## config.mk

```make
export PLATFORM = asap7
export DESIGN_NAME = loop_count_ctrl_flat
export DESIGN_NICKNAME = d
export VERILOG_FILES = /design/src/rtl/loop_count_ctrl_if.sv /design/src/rtl/loop_count_ctrl.sv /design/src/flat_wrapper.sv
export SDC_FILE = /design/constraint.sdc
export NUM_CORES = 1
export LEC_CHECK = 0
export BUFFER_PORTS_ARGS = -buffer_cell BUFx2_ASAP7_75t_R
export CAP_MARGIN = 0
export CORE_MARGIN = 1
export CORE_UTILIZATION = 35
export CORNER = TC
export CTS_BUF_LIST = BUFx8_ASAP7_75t_R
export DETAILED_ROUTE_END_ITERATION = 8
export GPL_TIMING_DRIVEN = 1
export PLACE_DENSITY = 0.69
export SLEW_MARGIN = 20
export SYNTH_ARGS = -nofsm -noshare
export SYNTH_HDL_FRONTEND = slang
export SYNTH_SLANG_ARGS = --single-unit
```

## constraint.sdc

```tcl
# times in ps, capacitances in fF
create_clock -name clk -period 215 [get_ports clk]
set_input_delay 43 -clock clk [delete_from_list [all_inputs] [get_ports clk]]
set_output_delay 43 -clock clk [all_outputs]
set_load 1 [all_outputs]
```

## src/rtl/loop_count_ctrl_if.sv

```systemverilog
// loop_count_ctrl_if
//   Bundles the handshake between the instruction control logic and the
//   loop counter sequencer.
//   master: drives start/count_in/step/abort and observes the status outputs
//           (instruction control side, or a testbench).
//   slave : the loop_count_ctrl block itself.
//   Signals:
//     start    - load count_in and begin a loop (honoured only when idle)
//     count_in - trip count to load
//     step     - request one iteration (honoured only while running)
//     abort    - cancel the running loop (wins over step)
//     busy     - loop is running
//     count    - current counter register value
//     is_zero  - count == 0
//     iter     - one-cycle pulse after each accepted step
//     done     - one-cycle pulse when the loop completes
//     aborted  - one-cycle pulse after an accepted abort
interface loop_count_ctrl_if #(
  parameter int WIDTH = 8
);
  logic             start;
  logic [WIDTH-1:0] count_in;
  logic             step;
  logic             abort;
  logic             busy;
  logic [WIDTH-1:0] count;
  logic             is_zero;
  logic             iter;
  logic             done;
  logic             aborted;

  modport master (
    output start, count_in, step, abort,
    input  busy, count, is_zero, iter, done, aborted
  );

  modport slave (
    input  start, count_in, step, abort,
    output busy, count, is_zero, iter, done, aborted
  );
endinterface

```

## src/rtl/loop_count_ctrl.sv

```systemverilog
// loop_count_ctrl
//   Sequences an unsigned WIDTH-bit loop counter through a down-count.
//   A start in IDLE loads the trip count; each accepted step in RUN
//   decrements it, and reaching zero ends the loop with a one-cycle done
//   pulse. A zero trip count goes straight to DONE without ever running.
//   Ports:
//     clk   - rising-edge clock
//     rst_n - asynchronous active-low reset
//     ctl   - loop_count_ctrl_if slave modport (start/count_in/step/abort
//             in, busy/count/is_zero/iter/done/aborted out)
module loop_count_ctrl #(
  parameter int WIDTH = 8
) (
  input  logic                clk,
  input  logic                rst_n,
  loop_count_ctrl_if.slave    ctl
);

  typedef enum logic [1:0] {
    IDLE = 2'd0,
    RUN  = 2'd1,
    DONE = 2'd2
  } state_t;

  state_t           state;
  logic [WIDTH-1:0] count_q;
  logic             iter_q;
  logic             aborted_q;

  // Single registered FSM. iter and aborted default low so each can only
  // be high for the one cycle after the event that caused it. The
  // decrement is only reachable in RUN where count is at least 1, so the
  // counter can never wrap from zero to all-ones.
  always_ff @(posedge clk or negedge rst_n) begin
    if (!rst_n) begin
      state     <= IDLE;
      count_q   <= '0;
      iter_q    <= 1'b0;
      aborted_q <= 1'b0;
    end else begin
      iter_q    <= 1'b0;
      aborted_q <= 1'b0;
      case (state)
        IDLE: begin
          if (ctl.start) begin
            count_q <= ctl.count_in;
            state   <= (ctl.count_in == '0) ? DONE : RUN;
          end
        end
        RUN: begin
          if (ctl.abort) begin
            state     <= IDLE;
            aborted_q <= 1'b1;
          end else if (ctl.step) begin
            count_q <= count_q - WIDTH'(1);
            iter_q  <= 1'b1;
            if (count_q == WIDTH'(1)) begin
              state <= DONE;
            end
          end
        end
        DONE: begin
          // count is already zero on every path into DONE; forcing it
          // keeps the invariant explicit.
          count_q <= '0;
          state   <= IDLE;
        end
        default: begin
          state <= IDLE;
        end
      endcase
    end
  end

  // Status outputs decode the state register directly, so they change
  // only on clock edges (or reset) and need no extra flops.
  assign ctl.busy    = (state == RUN);
  assign ctl.done    = (state == DONE);
  assign ctl.count   = count_q;
  assign ctl.is_zero = (count_q == '0);
  assign ctl.iter    = iter_q;
  assign ctl.aborted = aborted_q;

endmodule

```

## src/flat_wrapper.sv

```systemverilog
// flat-port wrapper written by rule: the top's interface ports become plain ports
module loop_count_ctrl_flat 
#(
  parameter int WIDTH = 8
)
  (clk, rst_n, ctl_start, ctl_count_in, ctl_step, ctl_abort, ctl_busy, ctl_count, ctl_is_zero, ctl_iter, ctl_done, ctl_aborted);
  loop_count_ctrl_if #(.WIDTH(WIDTH)) ctl_i ();
  input  logic clk;
  input  logic rst_n;
  input wire logic [$bits(ctl_i.start)-1:0] ctl_start;
  input wire logic [$bits(ctl_i.count_in)-1:0] ctl_count_in;
  input wire logic [$bits(ctl_i.step)-1:0] ctl_step;
  input wire logic [$bits(ctl_i.abort)-1:0] ctl_abort;
  output wire logic [$bits(ctl_i.busy)-1:0] ctl_busy;
  output wire logic [$bits(ctl_i.count)-1:0] ctl_count;
  output wire logic [$bits(ctl_i.is_zero)-1:0] ctl_is_zero;
  output wire logic [$bits(ctl_i.iter)-1:0] ctl_iter;
  output wire logic [$bits(ctl_i.done)-1:0] ctl_done;
  output wire logic [$bits(ctl_i.aborted)-1:0] ctl_aborted;
  assign ctl_i.start = ctl_start;
  assign ctl_i.count_in = ctl_count_in;
  assign ctl_i.step = ctl_step;
  assign ctl_i.abort = ctl_abort;
  assign ctl_busy = ctl_i.busy;
  assign ctl_count = ctl_i.count;
  assign ctl_is_zero = ctl_i.is_zero;
  assign ctl_iter = ctl_i.iter;
  assign ctl_done = ctl_i.done;
  assign ctl_aborted = ctl_i.aborted;
  loop_count_ctrl #(.WIDTH(WIDTH)) u_core (.clk(clk), .rst_n(rst_n), .ctl(ctl_i));
endmodule
```

==> flow_summary.json, run 1 <==
{
  "cts_buffers": 3,
  "p_clk_share_pct": 14.3,
  "seq_area_um2": 4.55,
  "worstMarginPinSlew_ps": 56.4,
  "synth_compound_area_share_pct": 25.5,
  "fin_skew_ps": 1.64,
  "cts_tree": "done",
  "clock_path_buffers": 2,
  "h-tree-depth": 1,
  "core_area_um2": 32.8,
  "crit_arrival_ps": 214,
  "power.share.switching_pct": 36.3,
  "peakVddDrop_uv": 15000,
  "first_global_vias": 1075,
  "nets": 157,
  "synth_commonest_cells": "DFFASRHQNx1, INVx1, AND3x1, AO22x1",
  "seq_power_share_pct": 20.5,
  "yosysUniqueCellTypes": 28,
  "timing.final.crit_share_pct": 119,
  "synth_top_cell_by_area": "DFFASRHQNx1",
  "firstDrtPassIters": 2,
  "grt_first_pass_wirelength_um": 488,
  "area_delta_synth_final_pct": 54.6,
  "vias": 1094,
  "grt_overflow": 0,
  "status": "complete, but fails checks",
  "wl_m2_um": 101,
  "postRouteWirelength_um": 305,
  "rsz0062_at_grt": "yes",
  "synthAdderAreaFrac_pct": 0,
  "grt_max_degree": 13,
  "dieArea_um2": 61.4,
  "cellPowerDensity_nw_per_um2": 33100,
  "clk_pin_slew_ps": 13,
  "num_io_pins": 26,
  "fp.dieH_um": 7.83,
  "min_period_ps": 257,
  "diodes": 0,
  "wl_per_cell_um": 1.65,
  "fmax_ghz": 3.89,
  "synth_area_um2": 11.9,
  "maxCapViolations": 0,
  "worstPathMaxFanout": 2,
  "holdCritPathClass": "in -> async",
  "multi_input_area_um2": 6.28,
  "critPathKind": "reg -> out",
  "crit_slowest_cell": "DFFASRHQNx1",
  "clockRootBuffer": "BUFx8",
  "synth_area_per_cell_um2": 0.145,
  "report.final.hold_viol_count": 0,
  "postLayoutSetupSlackWorst_ps": -41.8,
  "place_congestion": 0.483,
  "synth_seq_cells": 12,
  "crit_buf_inv": 1,
  "start_util_pct": 36.4,
  "slew-limit-headroom_pct": 82.4,
  "synth-simple-area-share_pct": 20.8,
  "via_per_inst": 5.91,
  "portBuffers": 25,
  "wl_m4_um": 29,
  "yosysSeqAreaShare_pct": 38.2,
  "synth_comb_area_leader": "compound AO/OA/AOI/OAI gates",
  "drt_iter0_drc": 24,
  "grt_util_all_layers_pct": 6.58,
  "clock_latency_ps": 43,
  "slew_viol_final": 0,
  "cts_sinks": 12,
  "final_antenna_net_count": 0,
  "synth_flop_cell": "DFFASRHQNx1",
  "synthArstFlopShare_pct": 100,
  "fillers": 173,
  "synth-xor-area-share_pct": 4.04,
  "final-setup-viol-count": 12,
  "setup_tns_ps": -180,
  "dr_wl_m3_um": 156,
  "crit_chain": "AND5x2 > AND2x4 > AND3x1 > BUFx3",
  "dp_hpwl_um": 233,
  "num_rows": 21,
  "synth_area_leaders": "DFFASRHQNx1, AO22x1, OAI22x1",
  "synthCells": 82,
  "drc_errors": 0,
  "failed_checks": "setup timing",
  "netlist.area_leader.share_pct": 38.2,
  "slowest_delay_ps": 61,
  "pre_cts_ws_ps": -6.32,
  "cellLeakagePower_nw": 14.4,
  "yosysWarnings": 1,
  "p_comb_share_pct": 65.2,
  "crit_required_ps": 172,
  "cpLargestDelayFamily": "simple AND/OR/NAND/NOR gates",
  "drive_above_1_share_pct": 54.5,
  "start_kind": "flip-flop",
  "setup.worst_path.end_class": "output port",
  "dieWidth_um": 7.83,
  "p_int_mw": 0.388,
  "switchingPower_mw": 0.221
}
-- final cells by class --
type                    instances  share of cell area, %
repair buffers                 50                   23.9
flip-flops and latches         12                   24.7
clock buffers                   4                   3.80
well taps                      42                   6.65
inverters                      14                   3.96
tie cells                      12                   2.85
multi-input cells              51                   34.1
-- worst register-to-register path, stage delays in order, from the launching register on --
cell	delay, ps
DFFASRHQNx1	72
BUFx3	33
BUFx6f	19
XNOR2x2	42
AO32x1	34
AO22x1	27
-- flip-flops by register name, indices dropped and copies added, names as in the netlist --
signal	count
u_core.ctl.count	8
u_core.state	2
u_core.ctl.aborted	1
u_core.ctl.iter	1
-- cells in the final DEF, fill, tap and decap left out, drive strengths merged, types with 3 or more instances in the layout --
master	n
BUF	54
INV	14
DFFASRHQN	12
TIEHI	12
AND3	6
AO22	6
OAI22	5
AND4	5
AND2	5
AO32	4
XNOR2	3
-- metal layers --
metal / up-vias / part of all wire [%] / global-route usage, %
M7: - / 0 / 0
M6: 0 / 0 / 0
M5: 0 / 5.9 / 3.75
M4: 17 / 9.5 / 2.29
M3: 74 / 51 / 13.9
M2: 594 / 33 / 12.3
M1: 409 / - / -
-- cell families after synthesis --
group	after synthesis
compound gates	23
simple gates	25
xor+xnor	3
flops	12
buf+inv	18
other cells	1
-- stage by stage --
step	cell area (µm²)	instances	utilization (%)	hold slack [ps]	power, mW
4_1_cts	18.1	181	55.1	2.95	0.590
2_1_floorplan	12.4	93	-	21.8	0.356
3_5_place_dp	16.2	171	49.5	49.1	0.455
6_report	18.4	185	56.2	2.20	0.609
3_3_place_gp	16.2	171	49.5	48.7	0.452
5_1_grt	18.4	185	56.2	4.41	0.630
-- power by group through the flow --
| stage | combinational [mW] | clock, mW | sequential, mW |
|---|---|---|---|
| floorplan | 0.226 | 0 | 0.130 |
| detailed placement | 0.330 | 0 | 0.125 |
| finish | 0.397 | 0.0873 | 0.125 |
| global placement | 0.328 | 0 | 0.125 |
| CTS | 0.377 | 0.0879 | 0.125 |
| global route | 0.413 | 0.0902 | 0.126 |
-- repair_timing --
item / in CTS / in global routing
setup buffers: 6 / 7
setup endpoints to repair: 7 / 15
resized for setup: 12 / 1
hold buffers: 0 / 0
pin swaps: 14 / 10
cloned: 0 / 0
-- path summary, 6_finish.rpt --
kind                                                 start                              end  slack (ps)  cells after the start
hold reg to reg            u_core.ctl.count[5]$_DFFE_PN0P_  u_core.ctl.count[5]$_DFFE_PN0P_          71                      1
max in group asynchronous                            rst_n  u_core.ctl.count[2]$_DFFE_PN0P_         200                      1
min in group clk                                 ctl_abort     u_core.ctl.aborted$_DFF_PN0_          19                      2
setup reg to reg               u_core.state[0]$_DFFE_PN0P_  u_core.ctl.count[1]$_DFFE_PN0P_         -18                      5
hold / removal                                       rst_n      u_core.state[1]$_DFFE_PN0P_           2                      1
setup / recovery           u_core.ctl.count[2]$_DFFE_PN0P_                      ctl_is_zero         -42                      4
No activity file was read; power rests on OpenSTA's default activity.
==> inputs of run 2 (changes only) <==
Settings changed: BUFFER_PORTS_ARGS -buffer_cell BUFx2_ASAP7_75t_R to unset, DONT_BUFFER_PORTS set to 1, PLACE_DENSITY 0.69 to 0.62.
==> run 2 against run 1 <==
Effect of this change:
- the run still ends with setup timing unresolved
- critical endpoint unchanged
- sequential cell count unchanged
- register-to-register slack improved by 6 ps
- hold slack got worse by 0.42 ps
- setup slack improved by 13 ps
- critical path type unchanged
==> flow_summary.json, run 2 (same netlist as run 1, synthesis figures left out) <==
{
  "status": "complete, but fails checks",
  "failed_checks": "setup timing",
  "first_global_vias": 972,
  "setup.worst_path.end_class": "output port",
  "drt_iter0_drc": 13,
  "timing.final.crit_share_pct": 113,
  "cellPowerDensity_nw_per_um2": 33900,
  "postRouteWirelength_um": 291,
  "clockRootBuffer": "BUFx8",
  "fmax_ghz": 4.10,
  "grt_max_degree": 13,
  "num_io_pins": 26,
  "final_antenna_net_count": 0,
  "start_kind": "flip-flop",
  "start_util_pct": 36.4,
  "cts_sinks": 12,
  "h-tree-depth": 1,
  "hold_ws_ps": 1.77,
  "report.final.hold_viol_count": 0,
  "num_rows": 21,
  "diodes": 0,
  "postLayoutSetupSlackWorst_ps": -28.9,
  "clock_path_buffers": 2,
  "largest_register_ffs": 8,
  "cts_tree": "done",
  "cts_buffers": 3,
  "drc_errors": 0,
  "core_area_um2": 32.8,
  "place_congestion": 0.473,
  "holdCritPathClass": "in -> reg",
  "cellLeakagePower_nw": 12.1,
  "final-setup-viol-count": 9,
  "area_delta_synth_final_pct": 37.8,
  "dieArea_um2": 61.4,
  "dp_hpwl_um": 227,
  "grt_first_pass_wirelength_um": 457,
  "fp.dieH_um": 7.83,
  "fillers": 171,
  "peakVddDrop_uv": 14900,
  "fin_skew_ps": 1.20,
  "min_period_ps": 244,
  "pre_cts_ws_ps": -7.08,
  "grt_overflow": 0,
  "grt_util_all_layers_pct": 6.14,
  "crit_required_ps": 172,
  "crit_arrival_ps": 201,
  "maxCapViolations": 0,
  "clock_latency_ps": 43,
  "worstPathMaxFanout": 3,
  "dieWidth_um": 7.83,
  "slew_viol_final": 0,
  "via_per_inst": 6.13,
  "rsz0062_at_grt": "yes",
  "portBuffers": 0,
  "worstMarginPinSlew_ps": 54.1,
  "firstDrtPassIters": 4,
  "vias": 1005,
  "drive_above_1_share_pct": 46.7,
  "wl_per_cell_um": 1.77,
  "layout_common_cells": "BUFx3, DFFASRHQNx1, TIEHIx1, INVx1, AND3x1",
  "clk_pin_slew_ps": 12,
  "final_common_cell": "BUFx3",
  "slew-limit-headroom_pct": 83.1,
  "critPathKind": "reg -> out",
  "nets": 137
}
==> run 2: cell count changes in the layout (fill, tap and decap cells not counted), sizes merged <==
| cell | previous run | this run |
|---|---|---|
| BUF | 54 | 33 |
==> run 2: cell type report <==
| type | instances | area (µm²) | area share (%) |
|---|---|---|---|
| multi-input cells | 51 | 6.08 | 37.0 |
| tie cells | 12 | 0.525 | 3.20 |
| repair buffers | 30 | 2.80 | 17.1 |
| flip-flops and latches | 12 | 4.55 | 27.7 |
| clock buffers | 3 | 0.525 | 3.20 |
| well taps | 42 | 1.22 | 7.46 |
| inverters | 14 | 0.714 | 4.35 |
==> run 2: worst max-delay path, stage by stage, from the launching register on <==
cell and delay, ps:
DFFASRHQNx1 62, AND5x1 45, AND2x2 25, AND3x1 27
==> run 2: metrics by stage <==
step                instance area [µm²]  power (mW)  util, %  setup TNS (ps)  std cells
finish                             16.4       0.556     50.1           -77.4        164
global route                       16.4       0.575     50.1            -120        164
CTS                                16.3       0.549     49.7           -90.9        163
detailed placement                 14.4       0.421     43.9           -20.6        147
global placement                   14.4       0.420     43.9           -13.2        147
floorplan                          12.4       0.356        -           -16.8         93
==> run 2: path summary, 6_finish.rpt <==
kind,from,end,slack [ps],cells past startpoint
max,u_core.ctl.count[3]$_DFFE_PN0P_,ctl_is_zero,-29,3
min,ctl_start,u_core.state[0]$_DFFE_PN0P_,2,2
max reg2reg,u_core.ctl.count[3]$_DFFE_PN0P_,u_core.ctl.count[7]$_DFFE_PN0P_,-12,5
min reg2reg,u_core.ctl.count[5]$_DFFE_PN0P_,u_core.ctl.count[5]$_DFFE_PN0P_,69,1
max in group asynchronous,rst_n,u_core.state[0]$_DFFE_PN0P_,199,1
min in group asynchronous,rst_n,u_core.ctl.count[3]$_DFFE_PN0P_,3,1
==> run 2: metal layers <==
metal / vias up / GRT usage, % / wire length [µm]
M1: 368 / - / -
M2: 540 / 13.1 / 100
M3: 78 / 11.8 / 133
M4: 19 / 2.08 / 34
M5: 0 / 3.39 / 23
M6: 0 / 0 / 0
M7: - / 0 / 0
==> run 2: power breakdown <==
part	total (mW)	internal, mW	switching, mW	leakage, nW
Sequential	0.124	0.102	0.0217	1.98
Clock	0.0699	0.0473	0.0227	0.716
Combinational	0.362	0.199	0.163	9.41
==> run 2: repair_timing <==
action	CTS	global route
hold buffers	2	0
endpoints found under the hold margin	13	0
setup buffers	11	4
setup endpoints to repair	9	13
gates resized for setup	8	3
pin swaps	7	11
==> inputs of run 3 (changes only) <==
Settings changed: PLACE_DENSITY 0.62 to 0.6.
Clock period 215 ps to 240 ps, I/O delays scaled along.
==> run 3 against run 2 <==
Effect of this change:
- the run still ends with setup timing unresolved
- sequential share of layout area up 2.4 points
- total power down 20%
- combinational power is 29% lower
- die area stayed put
- non-clock buffer count shrank 16
- first-iteration DRC count grew 77%
- critical path depth is the same
- sequential power down 8%
- setup slack better by 20 ps
- clock skew hardly changed
- hold slack improved by 2.9 ps
- sequential cell count is the same
==> flow_summary.json, run 3 (same netlist as run 1, synthesis figures left out) <==
{
  "status": "complete, but fails checks",
  "failed_checks": "setup timing",
  "first_global_vias": 840,
  "min_from": "ctl_abort",
  "dp_hpwl_um": 217,
  "num_io_pins": 26,
  "largest_register_ffs": 8,
  "setup.worst_path.end_class": "output port",
  "holdCritPathClass": "in -> reg",
  "min_to": "u_core.ctl.aborted$_DFF_PN0_",
  "slew_viol_final": 0,
  "peakVddDrop_uv": 13400,
  "grt_max_degree": 13,
  "num_rows": 21,
  "worstPathMaxFanout": 2,
  "cts_sinks": 12,
  "report.final.hold_viol_count": 0,
  "finalPower_mw": 0.447,
  "postLayoutSetupSlackWorst_ps": -9.21,
  "start_util_pct": 36.4,
  "firstDrtPassIters": 2,
  "grt_overflow": 0,
  "final-setup-viol-count": 1,
  "final_common_cell": "BUFx3",
  "grt_first_pass_wirelength_um": 426,
  "fmax_ghz": 4.01,
  "fillers": 171,
  "slew-limit-headroom_pct": 82.4,
  "crit_chain": "AND5x2 > AND2x4 > AND3x1",
  "clock_path_buffers": 2,
  "slowest_delay_ps": 63,
  "cellPowerDensity_nw_per_um2": 29600,
  "cts_tree": "done",
  "crit_slowest_cell": "DFFASRHQNx1",
  "drt_iter0_drc": 23,
  "wl_per_cell_um": 1.81,
  "cellLeakagePower_nw": 9.91,
  "drive_above_1_share_pct": 37.4,
  "crit_arrival_ps": 201,
  "r2r_cells": 5,
  "crit_buf_inv": 0,
  "timing.final.crit_share_pct": 104,
  "core_area_um2": 32.8,
  "utilization_pct": 46.2,
  "wl_m4_um": 36,
  "fp.dieH_um": 7.83,
  "worstMarginPinSlew_ps": 56.4,
  "rsz0062_at_grt": "yes",
  "dieArea_um2": 61.4,
  "place_congestion": 0.510,
  "rrSetupSlack_ps": 11,
  "clk_pin_slew_ps": 12,
  "cpLargestDelayFamily": "simple AND/OR/NAND/NOR gates",
  "dieWidth_um": 7.83,
  "pre_cts_ws_ps": 12.2,
  "final_antenna_net_count": 0,
  "diodes": 0,
  "nets": 121,
  "wl_m2_um": 89,
  "start_kind": "flip-flop",
  "grt_util_all_layers_pct": 5.75,
  "portBuffers": 0,
  "fin_skew_ps": 1.19,
  "regToRegStartpoint": "u_core.ctl.count[4]$_DFFE_PN0P_",
  "critPathKind": "reg -> out",
  "layout_common_cells": "BUFx3, INVx1, DFFASRHQNx1, TIEHIx1",
  "worst_hold_path.num_cells": 1,
  "vias": 921,
  "min_period_ps": 249,
  "clock_latency_ps": 43,
  "clockRootBuffer": "BUFx8",
  "maxCapViolations": 0,
  "postRouteWirelength_um": 270,
  "r2r_end": "u_core.ctl.count[7]$_DFFE_PN0P_",
  "via_per_inst": 6.18,
  "drc_errors": 0,
  "cts_buffers": 3,
  "crit_required_ps": 192,
  "area_delta_synth_final_pct": 26.9,
  "h-tree-depth": 1,
  "dr_wl_m3_um": 121
}
run 3: per-stage QoR:
| stage | TNS [ps] | cells | instance area (µm²) | hold WS (ps) |
|---|---|---|---|---|
| after detailed placement | 0 | 139 | 13.7 | 27.2 |
| final | -9.21 | 149 | 15.1 | 4.66 |
| after floorplan | 0 | 93 | 12.4 | 26.8 |
| after global placement | 0 | 139 | 13.7 | 27.1 |
| after CTS | -11.2 | 149 | 15.1 | 4.90 |
| after global routing | -13.3 | 149 | 15.1 | 4.99 |
run 3: layer usage:
layer	share of wire (%)	track usage, %	vias to the layer above
M2	33	12.2	502
M4	13	2.78	19
M5	8.5	3.24	0
M3	45	10.4	63
M6	0	0	0
M1	-	-	337
M7	0	0	-
run 3: area by class of cell:
type	instances	area [µm²]	area share (%)
Tap cell	42	1.22	8.10
Timing Repair Buffer	14	1.21	8.00
Tie cell	12	0.525	3.47
Multi-Input combinational cell	51	6.23	41.2
Sequential cell	12	4.55	30.1
Inverter	14	0.685	4.53
Clock buffer	4	0.700	4.63
run 3: worst max-delay path by stage:
| stage | depth (start not counted) | slack, ps | end | startpoint |
|---|---|---|---|---|
| 3_5_place_dp | 5 | 12 | u_core.ctl.count[1]$_DFFE_PN0P_ | u_core.state[1]$_DFFE_PN0P_ |
| 4_1_cts | 3 | -11 | ctl_is_zero | u_core.ctl.count[0]$_DFFE_PN0P_ |
| 6_report | 3 | -9 | ctl_is_zero | u_core.ctl.count[4]$_DFFE_PN0P_ |
| 5_1_grt | 3 | -13 | ctl_is_zero | u_core.ctl.count[3]$_DFFE_PN0P_ |
| 2_1_floorplan | 4 | 17 | u_core.ctl.count[6]$_DFFE_PN0P_ | u_core.ctl.count[0]$_DFFE_PN0P_ |
| 3_3_place_gp | 5 | 17 | u_core.ctl.count[1]$_DFFE_PN0P_ | u_core.state[1]$_DFFE_PN0P_ |
run 3: repair_timing:
action,CTS,global route
pin swaps,1,1
endpoints found under the hold margin,12,0
resized for setup,2,0
endpoints found under the setup margin,2,1
setup buffers,5,0
hold buffers,1,0
run 3: worst register-to-register path, stage delays in order, from the launching register on:
cell and delay, ps:
DFFASRHQNx1 63, AND5x2 47, BUFx3 21, AND3x1 26, XNOR2x2 35, AO221x2 32
run 3: power breakdown:
group | switching (mW) | internal (mW) | leakage, nW
Sequential | 0.0223 | 0.0914 | 1.98
Combinational | 0.128 | 0.128 | 6.98
Clock | 0.0217 | 0.0562 | 0.955
